`src/rtl/rr_handshake_arbiter.sv`:
```
// Round-robin arbiter: N ready/valid request channels merged into one registered
// ready/valid output backed by a two-entry buffer (head register + skid entry).
`timescale 1ns/1ps
module rr_handshake_arbiter #(
  parameter int WIDTH = 4,
  parameter int N     = 3,
  parameter int SELW  = 2
) (
  input  logic                 CLK,
  input  logic                 ASYNCRESET,
  input  logic [N-1:0]         in_valid,
  output logic [N-1:0]         in_ready,
  input  logic [N*WIDTH-1:0]   in_data,
  output logic                 out_valid,
  input  logic                 out_ready,
  output logic [WIDTH-1:0]     out_data,
  output logic [SELW-1:0]      out_sel,
  output logic                 busy
);

  logic [1:0]       count;
  logic [SELW-1:0]  ptr;
  logic [WIDTH-1:0] skid_data_p1;
  logic [SELW-1:0]  skid_sel_p1;

  logic [N-1:0]     grant;
  logic [SELW-1:0]  grant_idx;
  logic [WIDTH-1:0] grant_data;
  logic             grant_any;
  int               idx;
  logic             not_full;
  logic             push;
  logic             pop;

  function automatic logic [SELW-1:0] wrap_inc(input logic [SELW-1:0] i);
    logic [SELW-1:0] r;
    if (i == SELW'(N - 1)) r = '0;
    else                   r = i + 1'b1;
    return r;
  endfunction

  // Stage p0: rotating priority scan starting at ptr, first valid channel wins.
  always_comb begin
    grant      = '0;
    grant_idx  = '0;
    grant_data = '0;
    grant_any  = 1'b0;
    idx        = 0;
    for (int k = 0; k < N; k++) begin
      idx = int'(ptr) + k;
      if (idx >= N) idx = idx - N;
      if (!grant_any && in_valid[idx]) begin
        grant_any      = 1'b1;
        grant[idx]     = 1'b1;
        grant_idx      = SELW'(idx);
        grant_data     = in_data[idx*WIDTH +: WIDTH];
      end
    end
  end

  // Readiness comes only from the registered count, so a pop never frees a slot
  // within the same cycle.
  assign not_full  = (count != 2'd2);
  assign in_ready  = grant & {N{not_full & ~ASYNCRESET}};
  assign push      = grant_any & not_full;
  assign out_valid = (count != 2'd0);
  assign busy      = out_valid;
  assign pop       = out_valid & out_ready;

  // Stage p1: head register drives out_* directly; the skid entry holds the
  // second beat. The head keeps the last popped beat when the buffer empties.
  always_ff @(posedge CLK or posedge ASYNCRESET) begin
    if (ASYNCRESET) begin
      count        <= 2'd0;
      ptr          <= '0;
      out_data     <= '0;
      out_sel      <= '0;
      skid_data_p1 <= '0;
      skid_sel_p1  <= '0;
    end else begin
      if (push) ptr <= wrap_inc(grant_idx);
      case ({push, pop})
        2'b10: begin
          if (count == 2'd0) begin
            out_data <= grant_data;
            out_sel  <= grant_idx;
            count    <= 2'd1;
          end else begin
            skid_data_p1 <= grant_data;
            skid_sel_p1  <= grant_idx;
            count        <= 2'd2;
          end
        end
        2'b01: begin
          if (count == 2'd2) begin
            out_data <= skid_data_p1;
            out_sel  <= skid_sel_p1;
          end
          count <= count - 2'd1;
        end
        2'b11: begin
          // Only reachable at count==1: the incoming beat replaces the popped head.
          out_data <= grant_data;
          out_sel  <= grant_idx;
        end
        default: ;
      endcase
    end
  end

endmodule

```
`config.mk`:
```
export PLATFORM = ihp-sg13g2
export DESIGN_NAME = rr_handshake_arbiter
export DESIGN_NICKNAME = d
export VERILOG_FILES = /design/src/rtl/rr_handshake_arbiter.sv
export SDC_FILE = /design/constraint.sdc
export NUM_CORES = 1
export LEC_CHECK = 0
export BUFFER_PORTS_ARGS = -buffer_cell sg13g2_buf_2
export CAP_MARGIN = 15
export CORE_MARGIN = 25
export CORE_UTILIZATION = 50
export CTS_CLUSTER_DIAMETER = 150
export DETAILED_ROUTE_END_ITERATION = 12
export PLACE_DENSITY = 0.73
export SYNTH_ARGS = -nofsm -noshare
export SYNTH_HDL_FRONTEND = slang
export SYNTH_SLANG_ARGS = --single-unit
export TNS_END_PERCENT = 100
```
`constraint.sdc`:
```
create_clock -name CLK -period 2.1 [get_ports CLK]
set_input_delay 0.315 -clock CLK [delete_from_list [all_inputs] [get_ports CLK]]
set_output_delay 0.315 -clock CLK [all_outputs]
set_load 0.005 [all_outputs]
```
[Word level (Yosys, flattened, before mapping)]
Cells that the tools add are included.
Widths: inputs -> output; s select.
Cells by class
  add/sub/neg operators: 7
  order comparisons: 9
  equal/unequal tests: 8
  shifts and indexed selects: 3
  multiplexer cells: 39
  bitwise gates (word level): 8
  reductions and logical operators: 13
Operators by type and width (number)
  $ge 32x1->1 const B: 3
  $lt 32x4->1 const B: 3
  $mux 32: 3
  $shiftx 12x32->4: 3
  $mux 4: 5
  $mux 2: 7
  $mux 1: 12
  $pmux 4 s3: 1
  $mux 3: 3
  $eq 2x2->1 const B: 4
  $sub 3x2->4 const B: 2
  $bmux 1 s2: 3
  $demux 1 s2: 3
  $ge 3x2->1 const B: 2
  $ne 2x2->1 const B: 3
  $or 3x3->3: 2
  $pmux 2 s3: 1
  $logic_and 1x1->1: 5
  $pmux 2 s2: 1
  $reduce_bool 2->1: 2
  $add 2x1->3 const B: 1
  $add 2x2->3 const B: 1
  $and 1x1->1: 3
  $and 3x3->3: 1
  other kinds (11): 13
Storage, ports and cells
  register bits: 16
  word-level logic and storage cells: 93

[Logic depth before layout (Yosys ltp)]
Gate-level depths: netlist of the first run.
  word-level depth: 16
  depth in mapped cells: 9

[Least setup slack after synthesis of the first run]
OpenSTA, ideal clock, no wires.
  path type: input port to output port
  start point: in in_valid[2]
  end point: out in_ready[1]
  arrival: 0.859 ns
  required time: 1.785 ns
  setup slack: 0.926 ns
  stages: 6
  path through: buf_16 > nor2b_2 > o21ai_1 > nor2b_1 > inv_1 > nor3_1
Between the ends
  longest elaborated chain between the ends: 11
  elaborated cells between the ends (all ways): 21
Ends and longest elaborated chain
  start: declaration: line 11  | input logic [N-1:0] in_valid,
  $bmux 1 s2: line 52  | if (!grant_any && in_valid[idx]) begin
  $mux 1 (implied by the code) (2 in a row): line 52
  $mux 1: line 52
  $logic_not 1->1: line 52
  $logic_and 1x1->1: line 52
  $mux 1: line 52
  $logic_not 1->1: line 52
  $logic_and 1x1->1: line 52
  $mux 3 (*): line 52
  $and 3x3->3 (*): line 64  | assign in_ready = grant & {N{not_full & ~ASYNCRESET}};
  end: declaration: line 12  | output logic [N-1:0] in_ready,
Mark *: on every way between the ends. The rest lies on a longest branch, timed or not. The select of a mux whose other input is x is not followed.

[Final worst setup path of the first run]
  start point: reg ptr[0]
  end point: reg out_data[0]
Between the ends
  longest elaborated chain between the ends: 16
  elaborated cells between the ends (all ways): 43
Ends and longest elaborated chain
  start: declaration: line 22  | logic [SELW-1:0] ptr;
  start signal: assignment: line 81  | if (push) ptr <= wrap_inc(grant_idx);
  parallel branches: the longest is 16 deep, another holds $sub 3x2->4
  end signal: assignment: line 85  | out_data <= grant_data;
  end signal: assignment: line 96  | out_data <= skid_data_p1;
  end signal: assignment: line 103  | out_data <= grant_data;
  end: declaration: line 16  | output logic [WIDTH-1:0] out_data,
Several ways; the timed one is not identified. The select of a mux whose other input is x is not followed.
A chain may end at the register's enable or synchronous reset.

==> run summary, run 1 <==
outcome = finished, final reports clean
syn nets = 188
Hold EP = out_sel[1]
RSZ-0062 raised after global routing = false
placeable core area = 4700 µm²
maxcap violations = 0
vias in the first global route = 1294
maximum clock frequency = 668 MHz
Reg clk slew, reported paths = 0.06 ns
largest net degree at the start of global routing = 9
CP most frequent cell = buf_1
Ys Warns = 1
Detail Placement HPWL = 3780 µm
vias per std cell = 6.10
post-synthesis instance area = 2430 µm²
pins over their fanout limit = 0
power share of the clock group = 0.083
H-tree Lvls = 2
post-layout instance count excluding filler cells = 206
switching share of power = 0.310
worst reg2reg startpoint = ptr[0]
hold_buf cts = 0
minimum clock period = 1.50 ns
Setup crit end kind = flip-flop
Hold Path Origin = out_sel[1]
clock sink total = 16
CTS max path bufs = 2
most common cell after layout, fill and taps aside = buf_2
CP Class = reg2reg
FF-to-FF End = out_data[0]
setup_tns = 0 ns
CTS resizes = 0
slowest stage delay, CP = 0.23 ns
Min-Delay Path Class = reg2reg
Die Height = 120 µm
Vias = 1256
share of post-route cells with drive strength above 1 = 0.184
sequential power share = 0.468
initial antenna violation count = 0
Tightest Pin Transition = 0.242 ns
final slew viol count = 0
most frequent cells in the layout = buf_2, o21ai_1, dfrbpq_1
Leak = 140 nW
slowest CP cell = dfrbpq_1
Gate power share = 0.449
area delta synth->final = 8.00%
Post-CTS Setup Inserts = 0
Avg Inst Size Synth = 14.3 µm²
DR iter-0 viols = 98
pwr/cell area = 508 nW/µm²
R2R Setup Slk = 0.60 ns
gpl congestion = 0.497
Max FO, Critical Path = 8
DR DRC count = 0
ANT cells = 0
wire per inst = 21.6 µm
number of port buffers = 28
n_taps = 0
root buf cell = buf_2
# IOs = 29
CP Launch Point = ptr[0]
Setup Skew = 0.0129 ns
NetSw = 0.000412 W
Critical Path AT = 1.55 ns
dpl cells = 201
critical path, cell by cell = buf_1 > buf_1 > buf_1 > mux2_1 > mux2_2 > a221oi_1 > a21oi_1
Total GRT Usage = 0.0463
Synth area leader = dfrbpq_1
final count of hold timing violations = 0
Routed WL = 4440 µm
clock tree from TritonCTS = done
Hold Path Depth = 2
Seq/Total Area, Yosys = 0.323
antenna-violating nets left = 0
# rows = 18
Die Area = 14300 µm²
crit path launch type = flip-flop
total congestion overflow = 0
critical path required time = 2.15 ns
fill count = 288
peak supply drop = 3.36 mV
internal power = 0.000918 W
post-synthesis register bit count = 16
DR pass1 iterations = 4
endpoints failing setup = 0
Synth area leaders = dfrbpq_1, mux2_1, o21ai_1
first-pass GRT wire length = 7500 µm
Synth Instances = 170
Num CTS Buffers = 5
Die Wd = 120 µm
Yosys top cell area share = 0.323
post-synth cell types = 28
worst-skew pair later-pin latency = 0.19 ns
Initial Util = 0.516
Nets = 226
Final Cycle Share = 0.713
Worst slew margin = 0.904
Worst R2R Path Depth = 7
logic make-up (layout without fill, tap and decap cells):
logic type      Yosys count  count (layout)  share of synthesized area
buf+inv                  18              54                      0.102
flops                    16              16                      0.323
simple gates             74              74                      0.273
mux                      12              12                     0.0905
compound gates           50              50                      0.212
cell usage after synthesis:
library cell and instances:
o21ai_1 20, dfrbpq_1 16, a21oi_1 15, nor2b_1 15, nand2_1 12, nor2_1 12
mux2_1 11, nand2b_1 9, a21o_1 6, a221oi_1 6, inv_1 6, buf_4 5
nand3_1 5, nor3_1 5, and2_1 4, a22oi_1 3, buf_8 3, nand3b_1 3
buf_2 2, nor2b_2 2, nor4_1 2, or2_1 2, and3_1 1, buf_1 1
buf_16 1, mux2_2 1, nor3_2 1, or2_2 1
sequential cells by signal, indices dropped and copies added, names as in the netlist:
name          cells
skid_data_p1      4
out_sel           2
count             2
ptr               2
out_data          4
skid_sel_p1       2
layer usage:
metal / routed length [µm] / track usage / vias up
Metal4: 68 / 0.000995 / 0
Metal3: 2010 / 0.0737 / 13
Metal2: 2360 / 0.115 / 561
Metal1: - / - / 682
Metal5: 0 / 0 / -
worst max path at each step:
stage / to / slack (ns) / cells past startpoint
final: out_data[0] / 0.60 / 7
after global routing: in_ready[2] / 0.46 / 6
after CTS: out_data[0] / 0.60 / 7
after detailed placement: in_ready[1] / 0.61 / 8
after global placement: out_data[0] / 0.62 / 9
after floorplan: in_ready[1] / 0.93 / 6
through the flow:
stage / hold WS, ns / util / worst slack (ns) / cell area (µm²) / power [W]
2_1_floorplan: 0.263 / - / 0.926 / 2430 / 0.00113
3_3_place_gp: 0.272 / 0.547 / 0.617 / 2570 / 0.00121
3_5_place_dp: 0.293 / 0.547 / 0.607 / 2570 / 0.00123
4_1_cts: 0.306 / 0.557 / 0.604 / 2620 / 0.00134
5_1_grt: 0.325 / 0.557 / 0.460 / 2620 / 0.00144
6_report: 0.298 / 0.557 / 0.603 / 2620 / 0.00133
critical path, delay by kind of cell, from the launching register on:
kind,cells,cell delay (ns)
DFF,1,0.23
muxes,2,0.33
AOI/OAI and AO/OA,2,0.30
buffers and inverters,3,0.51
power by group through the flow:
| stage | Clock, W | Combinational (W) | Sequential [W] |
|---|---|---|---|
| final | 0.000111 | 0.000597 | 0.000623 |
| after detailed placement | 0 | 0.000598 | 0.000631 |
| after global placement | 0 | 0.000581 | 0.000626 |
| after floorplan | 0 | 0.000520 | 0.000613 |
| after CTS | 0.000114 | 0.000602 | 0.000625 |
| after global routing | 0.000131 | 0.000670 | 0.000636 |
layout make-up:
class	instances	area, µm²	area share
multi-input combinational	136	1400	0.533
sequential	16	784	0.299
timing repair buffer	43	363	0.139
clock buffer	5	45.4	0.0173
inverter	6	32.7	0.0125
Note: power is estimated with default switching activity, not from simulation.
==> run 2, diff against run 1 <==
--- a/config.mk
+++ b/config.mk
@@ -5,13 +5,14 @@
 export SDC_FILE = /design/constraint.sdc
 export NUM_CORES = 1
 export LEC_CHECK = 0
+export ABC_AREA = 1
 export BUFFER_PORTS_ARGS = -buffer_cell sg13g2_buf_2
 export CAP_MARGIN = 15
 export CORE_MARGIN = 25
 export CORE_UTILIZATION = 50
 export CTS_CLUSTER_DIAMETER = 150
 export DETAILED_ROUTE_END_ITERATION = 12
-export PLACE_DENSITY = 0.73
+export PLACE_DENSITY = 0.77
 export SYNTH_ARGS = -nofsm -noshare
 export SYNTH_HDL_FRONTEND = slang
 export SYNTH_SLANG_ARGS = --single-unit
==> constraint.sdc (replaced) <==
create_clock -name CLK -period 1.35 [get_ports CLK]
set_input_delay 0.2025 -clock CLK [delete_from_list [all_inputs] [get_ports CLK]]
set_output_delay 0.2025 -clock CLK [all_outputs]
set_load 0.005 [all_outputs]
==> run 2 against run 1 <==
- the flow now finishes with violations (negative setup slack)
- clock-buffer cell count is the same
- die area shrank 4.5%
- register-to-register slack lost 0.61 ns
- clock power grew 53%
- first-iteration DRC count grew 26%
- hold slack lost 0.017 ns
- highest routed layer unchanged
==> run summary, run 2 <==
post-synthesis register bit count = 16
Top delay family on crit path = simple AND/OR/NAND/NOR gates
most common cell after layout, fill and taps aside = nand2_1
H-tree Lvls = 2
root buf cell = buf_2
DR iter-0 viols = 123
FF-to-FF End = out_data[3]
Tightest Pin Transition = 0.190 ns
endpoints failing setup = 5
pwr/cell area = 1030 nW/µm²
syn nets = 207
wire per inst = 21.0 µm
peak supply drop = 12.3 mV
Reg clk slew, reported paths = 0.05 ns
clock sink total = 16
maximum clock frequency = 698 MHz
worst hold slack = 0.281 ns
Worst slew margin = 0.924
Routed WL = 5220 µm
DR DRC count = 0
Commonest cells post-synth = nand2_1, inv_1, dfrbpq_1, o21ai_1, a22oi_1
Detail Placement HPWL = 4050 µm
Die Wd = 117 µm
Critical Path AT = 1.23 ns
Synth area leader = dfrbpq_1
RSZ-0062 raised after global routing = true
largest net degree at the start of global routing = 9
Die Height = 117 µm
area delta synth->final = 24.6%
Synth area leaders = dfrbpq_1, nand2_1, o21ai_1
post-synthesis instance area = 2240 µm²
Avg Inst Size Synth = 11.9 µm²
ANT cells = 0
Num CTS Buffers = 5
CTS max path bufs = 2
gpl congestion = 0.483
Total GRT Usage = 0.0523
Seq/Total Area, Yosys = 0.350
CP Launch Point = ptr[0]
Leak = 107 nW
hold_buf cts = 0
Top Registers = out_data: 4 flops, skid_data_p1: 4 flops
Nets = 268
Hold EP = count[0]
CP Class = reg2out
dpl ws = -0.0130 ns
n_taps = 0
CP most frequent cell = nor2_2
minimum clock period = 1.43 ns
share of post-route cells with drive strength above 1 = 0.286
Synth Flop Type = dfrbpq_1
Vias = 1414
number of port buffers = 28
Setup Skew = 0.00386 ns
R2R Setup Slk = -0.01 ns
Initial Util = 0.526
fill count = 233
final slew viol count = 0
most frequent cells in the layout = nand2_1, buf_2, buf_1
Yosys top cell area share = 0.350
Hold Path Origin = in_valid[1]
DR pass1 iterations = 4
Setup WS post-layout = -0.0817 ns
first-pass GRT wire length = 8340 µm
Synth Instances = 189
post-synth cell types = 22
# IOs = 29
WL Metal3 = 2050 µm
critical path required time = 1.15 ns
slowest stage delay, CP = 0.21 ns
slowest CP cell = dfrbpq_2
Min-Delay Path Class = in2reg
worst-skew pair later-pin latency = 0.18 ns
Hold Path Depth = 4
total congestion overflow = 0
Worst R2R Path Depth = 12
placeable core area = 4260 µm²
worst reg2reg startpoint = ptr[0]
top-count cell post-synth = nand2_1
Die Area = 13700 µm²
wl on Metal2 = 2870 µm
Ys Warns = 1
final count of hold timing violations = 0
failing checks = negative setup slack
outcome = finished with violations
buffers and inverters on the worst path = 2
crit path launch type = flip-flop
Setup crit end kind = primary output
vias in the first global route = 1387
initial antenna violation count = 0
# rows = 17
antenna-violating nets left = 0
Final Cycle Share = 1.06
critical path, cell by cell = buf_1 > nor2_2 > nand2_1 > nand3_1 > nor2_2 > nand2_2 > nor2_2 > nor2_2 > nor2_1 > buf_2
Metal4 wire len = 298 µm
pins over their fanout limit = 0
Max FO, Critical Path = 4
clock tree from TritonCTS = done
vias per std cell = 5.70
maxcap violations = 0
==> run 2: worst max-delay path by stage <==
stage,cells after the start,slack (ns),end
2_1_floorplan,9,0.13,in_ready[1]
6_report,10,-0.08,in_ready[1]
3_3_place_gp,9,0.08,in_ready[1]
5_1_grt,11,-0.18,in_ready[1]
3_5_place_dp,10,-0.01,in_ready[0]
4_1_cts,9,-0.08,in_ready[1]
==> run 2: cells by family after synthesis <==
kind of cell | after synthesis | share of synthesized area
AND/OR/NAND/NOR | 105 | 0.394
AO/OA/AOI/OAI | 38 | 0.165
buffers and inverters | 29 | 0.0842
flip-flops | 16 | 0.350
XOR/XNOR | 1 | 0.00648
==> run 2: tightest hold or removal path: stages <==
cell and delay, ns:
buf_2 0.07, nor3_1 0.06, nand3_1 0.05, nand2_1 0.04
==> run 2: final cells by class <==
cell class                 count  area, µm²  area share
inverter                      24        140      0.0500
clock buffer                   5       45.4      0.0162
sequential                    16        787       0.282
multi-input combinational    144       1310       0.470
timing repair buffer          59        508       0.182
==> run 2: layer usage <==
layer   vias to the layer above  track usage  share of wire
Metal5                        -            0              0
Metal4                        0     0.000338          0.057
Metal3                       56       0.0749           0.39
Metal2                      617        0.142           0.55
Metal1                      741            -              -
==> run 2: power by group <==
part	total (W)	internal, W	switching (W)
Clock	0.000170	0.0000730	0.0000969
Combinational	0.00171	0.000700	0.00101
Sequential	0.00101	0.000943	0.0000649
==> run 2: stage by stage <==
step	power, W	utilization	instances	TNS, ns	cell area [µm²]
2_1_floorplan	0.00200	-	189	0	2240
3_3_place_gp	0.00234	0.601	228	0	2560
3_5_place_dp	0.00240	0.601	228	-0.0130	2560
4_1_cts	0.00269	0.632	241	-0.166	2690
5_1_grt	0.00312	0.656	248	-1.02	2790
6_report	0.00288	0.656	248	-0.222	2790
==> run 2: repair_timing <==
item | 4_1_cts | 5_1_grt
pin swaps | 6 | 11
setup endpoints to repair | 3 | 16
resized for setup | 10 | 13
cloned | 0 | 0
endpoints found under the hold margin | 0 | 0
setup buffers | 8 | 8
==> run 3, diff against run 2 <==
--- a/config.mk
+++ b/config.mk
@@ -6,7 +6,7 @@
 export NUM_CORES = 1
 export LEC_CHECK = 0
 export ABC_AREA = 1
-export BUFFER_PORTS_ARGS = -buffer_cell sg13g2_buf_2
+export BUFFER_PORTS_ARGS = -buffer_cell sg13g2_buf_4
 export CAP_MARGIN = 15
 export CORE_MARGIN = 25
 export CORE_UTILIZATION = 50
==> run 3 against run 2 <==
- the flow still finishes with violations (negative setup slack)
- first-iteration DRC count grew 11%
- routed wire length grew 2.4%
- clock-buffer cell count is the same
- power grew 6.2%
- core utilization grew 5.2 points
- final cell count grew 1.2%
- critical path depth grew 1
- via count grew 3.9%
- largest power group unchanged
- register-to-register slack is essentially flat
- non-clock buffer count grew 3
- critical endpoint is now in_ready[0]
- combinational power grew 9.9%
- clock power grew 3%
- largest cell class unchanged
==> run summary, run 3 (synthesis gave the netlist of run 2 again) <==
Initial Util = 0.526
failing checks = negative setup slack
Nets = 271
slowest stage delay, CP = 0.20 ns
worst-skew pair later-pin latency = 0.19 ns
Critical Path AT = 1.27 ns
Setup crit end kind = primary output
CP Class = reg2out
DR pass1 iterations = 4
clock tree from TritonCTS = done
clock sink total = 16
Setup WS post-layout = -0.119 ns
first-pass GRT wire length = 8300 µm
hold_buf cts = 0
Top Registers = out_data: 4 flops, skid_data_p1: 4 flops
RSZ-0062 raised after global routing = true
H-tree Lvls = 2
Min-Delay Path Class = in2reg
dpl cells = 229
Tightest Pin Transition = 0.239 ns
Final Cycle Share = 1.09
Detail Placement HPWL = 3950 µm
vias per std cell = 5.85
Setup Skew = 0.00259 ns
most frequent cells in the layout = nand2_1, buf_4, buf_1
number of port buffers = 28
Die Wd = 117 µm
largest net degree at the start of global routing = 9
gpl congestion = 0.485
minimum clock period = 1.47 ns
area delta synth->final = 34.5%
WL Metal3 = 2140 µm
DR DRC count = 0
post-layout instance count excluding filler cells = 251
vias in the first global route = 1389
root buf cell = buf_2
DR iter-0 viols = 137
final slew viol count = 0
Total GRT Usage = 0.0531
slowest CP cell = dfrbpq_2
crit path launch type = flip-flop
Reg clk slew, reported paths = 0.05 ns
final count of hold timing violations = 0
Vias = 1469
peak supply drop = 14.8 mV
pins over their fanout limit = 0
outcome = finished with violations
# rows = 17
# IOs = 29
Leak = 99.3 nW
share of post-route cells with drive strength above 1 = 0.323
setup_tns = -0.358 ns
initial antenna violation count = 0
maxcap violations = 0
critical path required time = 1.15 ns
most common cell after layout, fill and taps aside = nand2_1
CP most frequent cell = nand2_2
Max FO, Critical Path = 4
antenna-violating nets left = 0
maximum clock frequency = 681 MHz
Die Height = 117 µm
Num CTS Buffers = 5
Worst slew margin = 0.905
ANT cells = 0
critical path, cell by cell = buf_1 > nand2_2 > inv_2 > nand2_2 > nand3_1 > nor2_2 > nand2_2 > inv_4 > nand2_2 > a21oi_2 > buf_8
n_taps = 0
fin area = 3010 µm²
Die Area = 13700 µm²
endpoints failing setup = 6
pwr/cell area = 1020 nW/µm²
fill count = 211
Metal4 wire len = 304 µm
Routed WL = 5340 µm
total congestion overflow = 0
Area after DPL = 2720 µm²
placeable core area = 4260 µm²
wl on Metal2 = 2900 µm
wire per inst = 21.3 µm
CTS max path bufs = 2
-- run 3: worst paths after layout --
kind                        startpoint         endpoint  slack [ns]  depth (start not counted)
max reg2reg                     ptr[0]  skid_data_p1[0]       -0.01                         14
max in group asynchronous   ASYNCRESET  skid_data_p1[0]        0.82                          3
max                             ptr[0]      in_ready[0]       -0.12                         11
min in group asynchronous   ASYNCRESET   skid_sel_p1[1]        0.48                          3
min                        in_valid[2]         count[0]        0.28                          4
min reg2reg                out_data[2]      out_data[2]        0.30                          2
-- run 3: per-stage QoR --
stage | setup WS (ns) | hold slack (ns) | power (W) | util
detailed placement | -0.0101 | 0.286 | 0.00246 | 0.639
finish | -0.119 | 0.275 | 0.00306 | 0.708
global route | -0.248 | 0.279 | 0.00330 | 0.708
floorplan | 0.129 | 0.269 | 0.00200 | -
CTS | -0.0800 | 0.272 | 0.00284 | 0.690
global placement | 0.0542 | 0.282 | 0.00242 | 0.639
-- run 3: timing repair --
item | in CTS | in global routing
endpoints found under the setup margin | 3 | 16
setup buffers | 15 | 6
pin swaps | 10 | 8
gates resized for setup | 18 | 15
-- run 3: layer usage --
metal,GRT usage,part of all wire,vias up
Metal1,-,-,755
Metal2,0.142,0.54,655
Metal3,0.0777,0.40,59
Metal4,0,0.057,0
Metal5,0,0,-
-- run 3: power by group --
part | total, W | internal, W | switching (W)
clock network | 0.000175 | 0.0000731 | 0.000102
registers | 0.00101 | 0.000943 | 0.0000659
logic | 0.00188 | 0.000824 | 0.00105
-- run 3: worst max-delay path, delay by kind of cell (launching register included) --
family,cells,cell delay [ns]
compound gates,1,0.09
flops,1,0.20
simple gates,6,0.52
buf+inv,4,0.28
-- run 3: cell type report --
| class | count | area, µm² | share of cell area |
|---|---|---|---|
| inverter | 24 | 142 | 0.0470 |
| clock buffer | 5 | 45.4 | 0.0151 |
| sequential | 16 | 787 | 0.261 |
| multi-input combinational | 144 | 1340 | 0.444 |
| timing repair buffer | 62 | 702 | 0.233 |
